### src/rtl/btb_if.sv
// Fetch/execute-side bus of the branch target buffer: IF lookup, EX training,
// flush and statistics.
interface btb_if #(
  parameter int PC_W   = 32,
  parameter int STAT_W = 32
);
  logic [PC_W-1:0]   lu_pc;
  logic              lu_hit;
  logic              lu_taken;
  logic [PC_W-1:0]   lu_next_pc;
  logic              upd_en;
  logic [PC_W-1:0]   upd_pc;
  logic              upd_taken;
  logic [PC_W-1:0]   upd_target;
  logic              upd_uncond;
  logic              upd_mispred;
  logic              flush;
  logic [STAT_W-1:0] stat_br;
  logic [STAT_W-1:0] stat_misp;

  modport master (
    output lu_pc, upd_en, upd_pc, upd_taken, upd_target, upd_uncond, upd_mispred, flush,
    input  lu_hit, lu_taken, lu_next_pc, stat_br, stat_misp
  );
  modport slave (
    input  lu_pc, upd_en, upd_pc, upd_taken, upd_target, upd_uncond, upd_mispred, flush,
    output lu_hit, lu_taken, lu_next_pc, stat_br, stat_misp
  );
endinterface

### src/rtl/branch_target_buffer.sv
// Direct-mapped flop-based BTB with saturating direction counters, 0-cycle
// lookup, EX-driven training, flush and saturating branch/mispredict stats.
module btb_entry #(
  parameter int TAG_W = 26,
  parameter int PC_W  = 32,
  parameter int CTR_W = 2
) (
  input  logic             clk,
  input  logic             rst,
  input  logic             wr,
  input  logic             flush,
  input  logic [TAG_W-1:0] wr_tag,
  input  logic [PC_W-1:0]  wr_target,
  input  logic [CTR_W-1:0] wr_ctr,
  output logic             valid,
  output logic [TAG_W-1:0] tag,
  output logic [PC_W-1:0]  target,
  output logic [CTR_W-1:0] ctr
);
  // Flush beats a same-cycle write so nothing survives a context switch.
  always_ff @(posedge clk or negedge rst) begin
    if (!rst) begin
      valid  <= 1'b0;
      tag    <= '0;
      target <= '0;
      ctr    <= '0;
    end else if (flush) begin
      valid  <= 1'b0;
    end else if (wr) begin
      valid  <= 1'b1;
      tag    <= wr_tag;
      target <= wr_target;
      ctr    <= wr_ctr;
    end
  end
endmodule

module branch_target_buffer #(
  parameter int ENTRIES = 16,
  parameter int PC_W    = 32,
  parameter int CTR_W   = 2,
  parameter int STAT_W  = 32
) (
  input  logic  clk,
  input  logic  rst,
  btb_if.slave  bus
);
  localparam int IDX_W = $clog2(ENTRIES);
  localparam int TAG_W = PC_W - 2 - IDX_W;
  localparam logic [CTR_W-1:0] CTR_MAX  = {CTR_W{1'b1}};
  localparam logic [CTR_W-1:0] CTR_WEAK = CTR_W'(1) << (CTR_W - 1);

  logic [ENTRIES-1:0]             valid;
  logic [ENTRIES-1:0][TAG_W-1:0]  tag;
  logic [ENTRIES-1:0][PC_W-1:0]   target;
  logic [ENTRIES-1:0][CTR_W-1:0]  ctr;

  logic [IDX_W-1:0]   lu_idx, u_idx;
  logic [TAG_W-1:0]   lu_tag, u_tag;
  logic               u_hit, u_tk, wr;
  logic [CTR_W-1:0]   cur_ctr, new_ctr;
  logic [PC_W-1:0]    new_target;
  logic [ENTRIES-1:0] wr_sel;
  logic [STAT_W-1:0]  stat_br, stat_misp;

  // Lookup reads registered state only, so same-cycle updates are invisible.
  assign lu_idx         = bus.lu_pc[2 +: IDX_W];
  assign lu_tag         = bus.lu_pc[PC_W-1 : 2+IDX_W];
  assign bus.lu_hit     = valid[lu_idx] && (tag[lu_idx] == lu_tag);
  assign bus.lu_taken   = bus.lu_hit && ctr[lu_idx][CTR_W-1];
  assign bus.lu_next_pc = bus.lu_taken ? target[lu_idx] : bus.lu_pc + PC_W'(4);

  assign u_idx   = bus.upd_pc[2 +: IDX_W];
  assign u_tag   = bus.upd_pc[PC_W-1 : 2+IDX_W];
  assign u_hit   = valid[u_idx] && (tag[u_idx] == u_tag);
  assign u_tk    = bus.upd_taken | bus.upd_uncond;  // illegal uncond/not-taken treated as taken
  assign cur_ctr = ctr[u_idx];
  assign wr      = bus.upd_en && (u_hit || u_tk);
  assign wr_sel  = wr ? (ENTRIES'(1) << u_idx) : '0;

  always_comb begin
    new_ctr    = cur_ctr;
    new_target = bus.upd_target;
    if (!u_hit)               new_ctr = bus.upd_uncond ? CTR_MAX : CTR_WEAK;
    else if (bus.upd_uncond)  new_ctr = CTR_MAX;
    else if (u_tk)            new_ctr = (cur_ctr == CTR_MAX) ? cur_ctr : cur_ctr + CTR_W'(1);
    else begin
      new_ctr    = (cur_ctr == '0) ? cur_ctr : cur_ctr - CTR_W'(1);
      new_target = target[u_idx];
    end
  end

  for (genvar g = 0; g < ENTRIES; g++) begin : g_ent
    btb_entry #(.TAG_W(TAG_W), .PC_W(PC_W), .CTR_W(CTR_W)) u_ent (
      .clk       (clk),
      .rst       (rst),
      .wr        (wr_sel[g]),
      .flush     (bus.flush),
      .wr_tag    (u_tag),
      .wr_target (new_target),
      .wr_ctr    (new_ctr),
      .valid     (valid[g]),
      .tag       (tag[g]),
      .target    (target[g]),
      .ctr       (ctr[g])
    );
  end

  always_ff @(posedge clk or negedge rst) begin
    if (!rst) begin
      stat_br   <= '0;
      stat_misp <= '0;
    end else begin
      if (bus.upd_en && stat_br != '1)                     stat_br   <= stat_br + STAT_W'(1);
      if (bus.upd_en && bus.upd_mispred && stat_misp != '1) stat_misp <= stat_misp + STAT_W'(1);
    end
  end

  assign bus.stat_br   = stat_br;
  assign bus.stat_misp = stat_misp;

  a_uncond_taken: assert property (@(posedge clk) disable iff (!rst)
    bus.upd_en |-> !(bus.upd_uncond && !bus.upd_taken));
endmodule

### src/flat_wrapper.sv
// flat-port wrapper written by rule: the top's interface ports become plain ports
module branch_target_buffer_flat 
#(
  parameter int ENTRIES = 16,
  parameter int PC_W    = 32,
  parameter int CTR_W   = 2,
  parameter int STAT_W  = 32
)
  (clk, rst, bus_lu_pc, bus_upd_en, bus_upd_pc, bus_upd_taken, bus_upd_target, bus_upd_uncond, bus_upd_mispred, bus_flush, bus_lu_hit, bus_lu_taken, bus_lu_next_pc, bus_stat_br, bus_stat_misp);
  btb_if #(.PC_W(PC_W), .STAT_W(STAT_W)) bus_i ();
  input  logic clk;
  input  logic rst;
  input wire logic [$bits(bus_i.lu_pc)-1:0] bus_lu_pc;
  input wire logic [$bits(bus_i.upd_en)-1:0] bus_upd_en;
  input wire logic [$bits(bus_i.upd_pc)-1:0] bus_upd_pc;
  input wire logic [$bits(bus_i.upd_taken)-1:0] bus_upd_taken;
  input wire logic [$bits(bus_i.upd_target)-1:0] bus_upd_target;
  input wire logic [$bits(bus_i.upd_uncond)-1:0] bus_upd_uncond;
  input wire logic [$bits(bus_i.upd_mispred)-1:0] bus_upd_mispred;
  input wire logic [$bits(bus_i.flush)-1:0] bus_flush;
  output wire logic [$bits(bus_i.lu_hit)-1:0] bus_lu_hit;
  output wire logic [$bits(bus_i.lu_taken)-1:0] bus_lu_taken;
  output wire logic [$bits(bus_i.lu_next_pc)-1:0] bus_lu_next_pc;
  output wire logic [$bits(bus_i.stat_br)-1:0] bus_stat_br;
  output wire logic [$bits(bus_i.stat_misp)-1:0] bus_stat_misp;
  assign bus_i.lu_pc = bus_lu_pc;
  assign bus_i.upd_en = bus_upd_en;
  assign bus_i.upd_pc = bus_upd_pc;
  assign bus_i.upd_taken = bus_upd_taken;
  assign bus_i.upd_target = bus_upd_target;
  assign bus_i.upd_uncond = bus_upd_uncond;
  assign bus_i.upd_mispred = bus_upd_mispred;
  assign bus_i.flush = bus_flush;
  assign bus_lu_hit = bus_i.lu_hit;
  assign bus_lu_taken = bus_i.lu_taken;
  assign bus_lu_next_pc = bus_i.lu_next_pc;
  assign bus_stat_br = bus_i.stat_br;
  assign bus_stat_misp = bus_i.stat_misp;
  branch_target_buffer #(.ENTRIES(ENTRIES), .PC_W(PC_W), .CTR_W(CTR_W), .STAT_W(STAT_W)) u_core (.clk(clk), .rst(rst), .bus(bus_i));
endmodule
### config.mk
export PLATFORM = ihp-sg13g2
export DESIGN_NAME = branch_target_buffer_flat
export DESIGN_NICKNAME = d
export VERILOG_FILES = /design/src/rtl/btb_if.sv /design/src/rtl/branch_target_buffer.sv /design/src/flat_wrapper.sv
export SDC_FILE = /design/constraint.sdc
export NUM_CORES = 2
export LEC_CHECK = 0
export BUFFER_PORTS_ARGS = -buffer_cell sg13g2_buf_2
export CAP_MARGIN = 40
export CORE_ASPECT_RATIO = 0.5
export CORE_MARGIN = 20
export CORE_UTILIZATION = 30
export DETAILED_ROUTE_END_ITERATION = 7
export PLACE_DENSITY_LB_ADDON = 0.1
export SETUP_SLACK_MARGIN = 0.05
export SYNTH_ARGS = -nofsm -noshare
export SYNTH_HDL_FRONTEND = slang
export SYNTH_SLANG_ARGS = --single-unit
export TNS_END_PERCENT = 5
### constraint.sdc
create_clock -name clk -period 5.4 [get_ports clk]
set_clock_uncertainty 0.1 [all_clocks]
set_input_delay 0.27 -clock clk [delete_from_list [all_inputs] [get_ports clk]]
set_output_delay 0.27 -clock clk [all_outputs]
set_load 0.03 [all_outputs]
Word-level counts from Yosys, hierarchy flattened
Cells that the tools add are included.
- register bits: 1040
- bits in latches: 0
- memory bits (writable): 0
- ROM bits: 0
- input bits: 103
- output and inout port bits: 98
- word-level logic and storage cells: 181
- memories: 0
- $add $sub $neg: 5
- $mul: 0
- divide/modulo/power cells: 0
- order comparisons: 2
- equality and inequality tests: 5
- shifts and indexed selects: 1
- multiplexer cells: 59
- bitwise operators: 2
- reduce and logical (&&, ||, !) cells: 41
- operator list (cell ; count):
    $bmux W32 S4 ; 2
    $bmux W26 S4 ; 2
    $mux W32 ; 6
    $add A32 B1 Y32 const B ; 2
    $ne A32 B32 Y1 const B ; 2
    $eq A26 B26 Y1 ; 2
    $mux W26 ; 2
    $mux W1 ; 35
    $add A32 B3 Y32 const B ; 1
    $reduce_and A2 Y1 ; 16
    $reduce_bool A2 Y1 ; 16
    $bmux W2 S4 ; 2
    $mux W16 ; 1
    $shl A1 B4 Y16 const A ; 1
    $mux W2 ; 7
    $lt A4 B5 Y1 const B ; 2
    $bmux W1 S4 ; 2
    $logic_and A1 B1 Y1 ; 7
    $add A2 B1 Y2 const B ; 1
    $eq A2 B2 Y1 const B ; 1
    $logic_not A2 Y1 ; 1
    $sub A2 B1 Y2 const B ; 1
    $logic_or A1 B1 Y1 ; 1
    $not A1 Y1 ; 1
    $or A1 B1 Y1 ; 1

Depth between registers and ports, before layout
- word-level depth: 9
- gate-level depth with buffers: 19
- depth with buffers taken out: 10

Hierarchy
Synthesis repeated with hierarchy kept, for this count alone.
- cell total of the unflattened synthesis: 3762
- area total of the unflattened synthesis: 106158.4 µm²
- by module, submodules not included (module ; times used ; cells each ; area an instance (µm²) ; seq. area each (µm²)):
    btb_entry ; 16 ; 131 ; 4399.9 ; 2988.3
    branch_target_buffer ; 1 ; 1666 ; 35759.7 ; 3135.3

Worst setup path after synthesis
Ideal clock, no wire load.
- path kind: input port to output port
- start: in bus_lu_pc[3]
- end: out bus_lu_next_pc[10]
- arrival time: 2538 ps
- required time: 5030 ps
- slack: 2492 ps
- stages on the path: 13
- buffers on the path: 5
- cell sequence: buf_2 buf_4 buf_4 mux4_1 mux4_1 xor2_1 nor4_1 nand4_1 nor4_1 nand2_1 buf_2 buf_2 mux2_1
- word-level cells in the longest chain between the ends: 6
- elaborated cells on any way between the ends: 13
- classes of those cells: add/sub (1); eq/ne (1); mux (9); reduce/logical (2)
- ends and longest elaborated chain (element ; line ; source):
    from (decl) ; flat_wrapper.sv:13 ; input wire logic [$bits(bus_i.lu_pc)-1:0] bus_lu_pc;
    $bmux W26 S4 ; branch_target_buffer.sv:69 ; assign bus.lu_hit = valid[lu_idx] && (tag[lu_idx] == lu_tag);
    $mux W26 (implied by the code) ; branch_target_buffer.sv:69 ;
    $eq A26 B26 Y1 ; branch_target_buffer.sv:69 ;
    $logic_and A1 B1 Y1 (*) ; branch_target_buffer.sv:69 ;
    named net bus_lu_hit ; flat_wrapper.sv:21 ; output wire logic [$bits(bus_i.lu_hit)-1:0] bus_lu_hit;
    $logic_and A1 B1 Y1 (*) ; branch_target_buffer.sv:70 ; assign bus.lu_taken = bus.lu_hit && ctr[lu_idx][CTR_W-1];
    $mux W32 (*) ; branch_target_buffer.sv:71 ; assign bus.lu_next_pc = bus.lu_taken ? target[lu_idx] : bus.lu_pc + PC_W'(4);
    to (decl) ; flat_wrapper.sv:23 ; output wire logic [$bits(bus_i.lu_next_pc)-1:0] bus_lu_next_pc;
The timed path passes the listed nets; every way through them passes the cells marked *. The select of a mux whose other input is x is not followed.

Worst setup path in the final report
- start: in bus_lu_pc[3]
- end: out bus_lu_next_pc[0]
- word-level cells in the longest chain between the ends: 6
- elaborated cells on any way between the ends: 12
- classes of those cells: eq/ne (1); mux (9); reduce/logical (2)
- ends and longest elaborated chain (element ; line):
    $bmux W26 S4 ; branch_target_buffer.sv:69
    $mux W26 (implied by the code) ; branch_target_buffer.sv:69
    $eq A26 B26 Y1 ; branch_target_buffer.sv:69
    $logic_and A1 B1 Y1 ; branch_target_buffer.sv:69
    $logic_and A1 B1 Y1 ; branch_target_buffer.sv:70
    $mux W32 (*) ; branch_target_buffer.sv:71
Every way passes the cells marked *; elsewhere a longest branch is shown, timed or not. The select of a mux whose other input is x is not followed.

==> summary.txt <==
Outcome
  – Outcome: finished, final reports clean

Clock network
  – CTS tree: done
  – Post_cts resized: 0
  – Clock Latency Late Sink: around 0.40 ns
  – Total CTS buffers: 171
  – Clock sink total: between 1000 and 1500
  – Worst-path clk slew: 0.02 ns
  – Root Driver: buf_16
  – Clk buf depth: 4
  – # H-tree levels: 5

STA
  – Min Tclk post-route: between 4 and 5 ns
  – Fin. max-slew vios: 0
  – Sum of negative setup slack: 0 ns
  – Final setup margin: around 1.2 ns
  – Worst hold slack: about 0.15 ns
  – Rel. slew slack: 0.532
  – Fmax: ~240 MHz
  – Fin crit share: 0.783
  – Worst Tran Pin Value: 1.17 ns
  – Final setup viols: 0
  – Final hold vios: 0
  – Max-fanout violation count: 0
  – RSZ-0062 raised after global routing: false

Route
  – DRC Markers: 0
  – Metal3 wire length: around 130000 um
  – Drt pass-1 iters: 4
  – Routed len/inst: between 60 and 70 um
  – Antenna-violating nets left: 0
  – Iteration-0 DRC Markers: between 1000 and 1500
  – Wl on Metal2: approximately 130000 um
  – Routed WL: around 270000 um
  – Vias: between 30000 and 40000
  – Vias/cell: around 7.7
  – Metal4 wire len: roughly 2600 um

Worst setup path
  – Worst Path Required: between 5 and 6 ns
  – Slowest stage cell, crit path: nand2_1
  – Worst-path cell chain: buf_2 -> buf_1 -> buf_1 -> buf_1 -> mux4_1 -> mux4_1 -> xnor2_1 -> nand4_1 -> nor4_1 -> nand2_1 -> buf_2 -> buf_1 -> mux2_1 -> buf_2
  – Startpoint class of the critical path: input port
  – Max FO, Critical Path: 8
  – Most used cell, CP: buf_1
  – Critical path data arrival time: around 3.9 ns
  – CP peak stage delay: around 0.56 ns
  – Critical path type: input port to output pin
  – Crit end category: output pin

Synthesis
  – Area leader, netlist: dfrbpq_1
  – Sequential share of the synthesized area: 0.486
  – FF+latch count, synth: roughly 1000
  – Syn. warnings: 1
  – Yosys top cell area share: 0.486
  – Post-synthesis cell type count: 34
  – Cell Area, Synth: about 100000 um^2
  – Syn Nets: 3924
  – Largest cells by area after synthesis: dfrbpq_1 (49%), mux4_1 (20%), mux2_1 (19%)
  – Avg Cell Area, Syn: ~27 um^2
  – Cells after Synth: 3821

Job
  – Max_cap viols: 0

Final layout
  – Final instance area: around 110000 um^2
  – Antenna cells: 0
  – Ratio of cells with drive above 1 in the final layout: 0.104
  – # fillers: about 21000
  – P&R area growth vs syn: 9.19%
  – Finished Layout Cells: roughly 4500
  – Fin nets: 4579

Floorplan
  – IO Pins: between 200 and 250
  – Std cell rows: between 100 and 150
  – Die X: between 800 and 900 um
  – Well Taps: 0
  – Initial Util: 0.305
  – Die height: 458 um
  – Die Area: approximately 400000 um^2
  – Core area: between 300000 and 400000 um^2

Global routing
  – Vias in the first global route: between 30000 and 40000
  – Grt ovf: 0
  – First-pass GRT wire length: between 300000 and 400000 um
  – GR Util All Layers: 0.0847
  – Largest net degree at the start of global routing: 9
  – Initial antenna violation count: 1

Pwr
  – Combinational share of power: 0.124
  – Sequential share of power: 0.557
  – Leak: about 15000 nW
  – Sw Ratio: 0.190
  – Clock share of power: 0.320
  – P_sw: between 4 and 5 mW
  – Peak VDD IR: roughly 0.0023 V
  – Power Density: 200 nW/um^2
  – Pint: between 15 and 20 mW

Place
  – DP Wirelength: 205000 um
  – Placed cells: ~4300
  – Cell Area, Placed: between 100000 and 150000 um^2
  – Placer Congestion: 0.472
  – Port bufs: between 150 and 200
  – Pre-CTS setup slack: around 0.7 ns

Min path
  – Hold Crit Class: input port to flip-flop
==> cells in the final DEF, fill, tap and decap left out, types with 10 or more instances in the layout <==
cell type / count
mux2_1: 1111
dfrbpq_1: 1040
buf_1: 646
mux4_1: 547
buf_2: 259
buf_16: 177
xnor2_1: 99
nand2_1: 72
nor2_1: 67
xor2_1: 46
o21ai_1: 46
nand4_1: 42
nand3_1: 42
inv_1: 39
nor3_1: 32
dlygate4sd3_1: 30
buf_4: 28
nand2b_1: 22
a21oi_1: 19
and2_1: 14
nor2b_1: 12
nor4_1: 11
and4_1: 11
and3_1: 11
a22oi_1: 10
or4_1: 10
==> power by group through the flow <==
| stage | logic (mW) | clock network [mW] | registers (mW) |
|---|---|---|---|
| after floorplan | 2.11 | 0 | 12.6 |
| after global placement | 2.85 | 0 | 12.8 |
| after detailed placement | 2.85 | 0 | 12.9 |
| after CTS | 2.88 | 7.39 | 12.8 |
| after global routing | 3.06 | 7.69 | 12.9 |
| final | 2.84 | 7.35 | 12.8 |
==> layout make-up <==
cell class              count  area (um^2)  share of cell area
inverters                  40          220             0.00192
flip-flops and latches   1040        50900               0.445
repair buffers            964         7960              0.0695
clock buffers             177         8030              0.0701
multi-input cells        2259        47400               0.414
==> state kept, by name (all words and copies together), names as in the netlist <==
| signal | count |
|---|---|
| u_core.bus.stat_misp | 32 |
| u_core.bus.stat_br | 32 |
| u_core.g_ent.u_ent.ctr | 32 |
| u_core.g_ent.u_ent.target | 512 |
| u_core.g_ent.u_ent.tag | 416 |
| u_core.g_ent.u_ent.valid | 16 |
==> final timing paths <==
path	from	endpoint	slack [ns]	cells after the start
setup / recovery	bus_lu_pc[3]	bus_lu_next_pc[0]	1.17	14
hold / removal	bus_upd_target[14]	u_core.g_ent[14].u_ent.target[14]	0.15	3
setup reg to reg	u_core.g_ent[1].u_ent.tag[21]	u_core.g_ent[12].u_ent.tag[18]	1.69	12
hold reg to reg	u_core.bus.stat_misp[17]	u_core.bus.stat_misp[17]	0.19	1
max in group asynchronous	rst	u_core.bus.stat_misp[1]	3.47	7
min in group asynchronous	rst	u_core.g_ent[10].u_ent.tag[14]	0.29	2
==> cell families after synthesis <==
logic type                share of synthesized area
AOI/OAI and AO/OA                           0.00811
buffers and inverters                        0.0626
DFF                                           0.486
xor gates and xnor gates                     0.0201
muxes                                         0.391
and+or+nand+nor                              0.0327
==> routing by layer <==
metal / share of wire / global-route usage
Metal2: 0.50 / 0.187
Metal3: 0.49 / 0.154
Metal4: 0.0096 / 0.000700
Metal5: 0.000015 / 0
==> metrics by stage <==
step / total power, mW / util
4_1_cts: 23.0 / 0.333
3_5_place_dp: 15.7 / 0.308
2_1_floorplan: 14.8 / -
6_report: 23.0 / 0.333
3_3_place_gp: 15.7 / 0.308
5_1_grt: 23.6 / 0.333
==> worst max-delay path: cells and delay by family <==
family	cells	cell delay, ns
buffers and inverters	7	1.60
and+or+nand+nor	3	1.17
muxes	3	0.66
xor gates and xnor gates	1	0.12
==> cell usage after synthesis (all sizes together) <==
cell type     n
a21oi        19
nand4        42
nor3         33
nand3        42
and2         14
and4         11
xor2         46
o21ai        46
and3         11
or4          10
or2           6
mux4        547
a21o          4
mux2       1111
or3           8
a221oi        7
nor2         67
nor2b        12
inv          40
nand2        72
nand3b        8
xnor2        99
dfrbpq     1040
buf         482
nor4         12
nand2b       22
a22oi        10
==> repair_timing <==
item,4_1_cts,5_1_grt
hold buffers,30,0
hold endpoints to repair,69,0
setup buffers,0,0
Power figures use the tool's default switching activity.
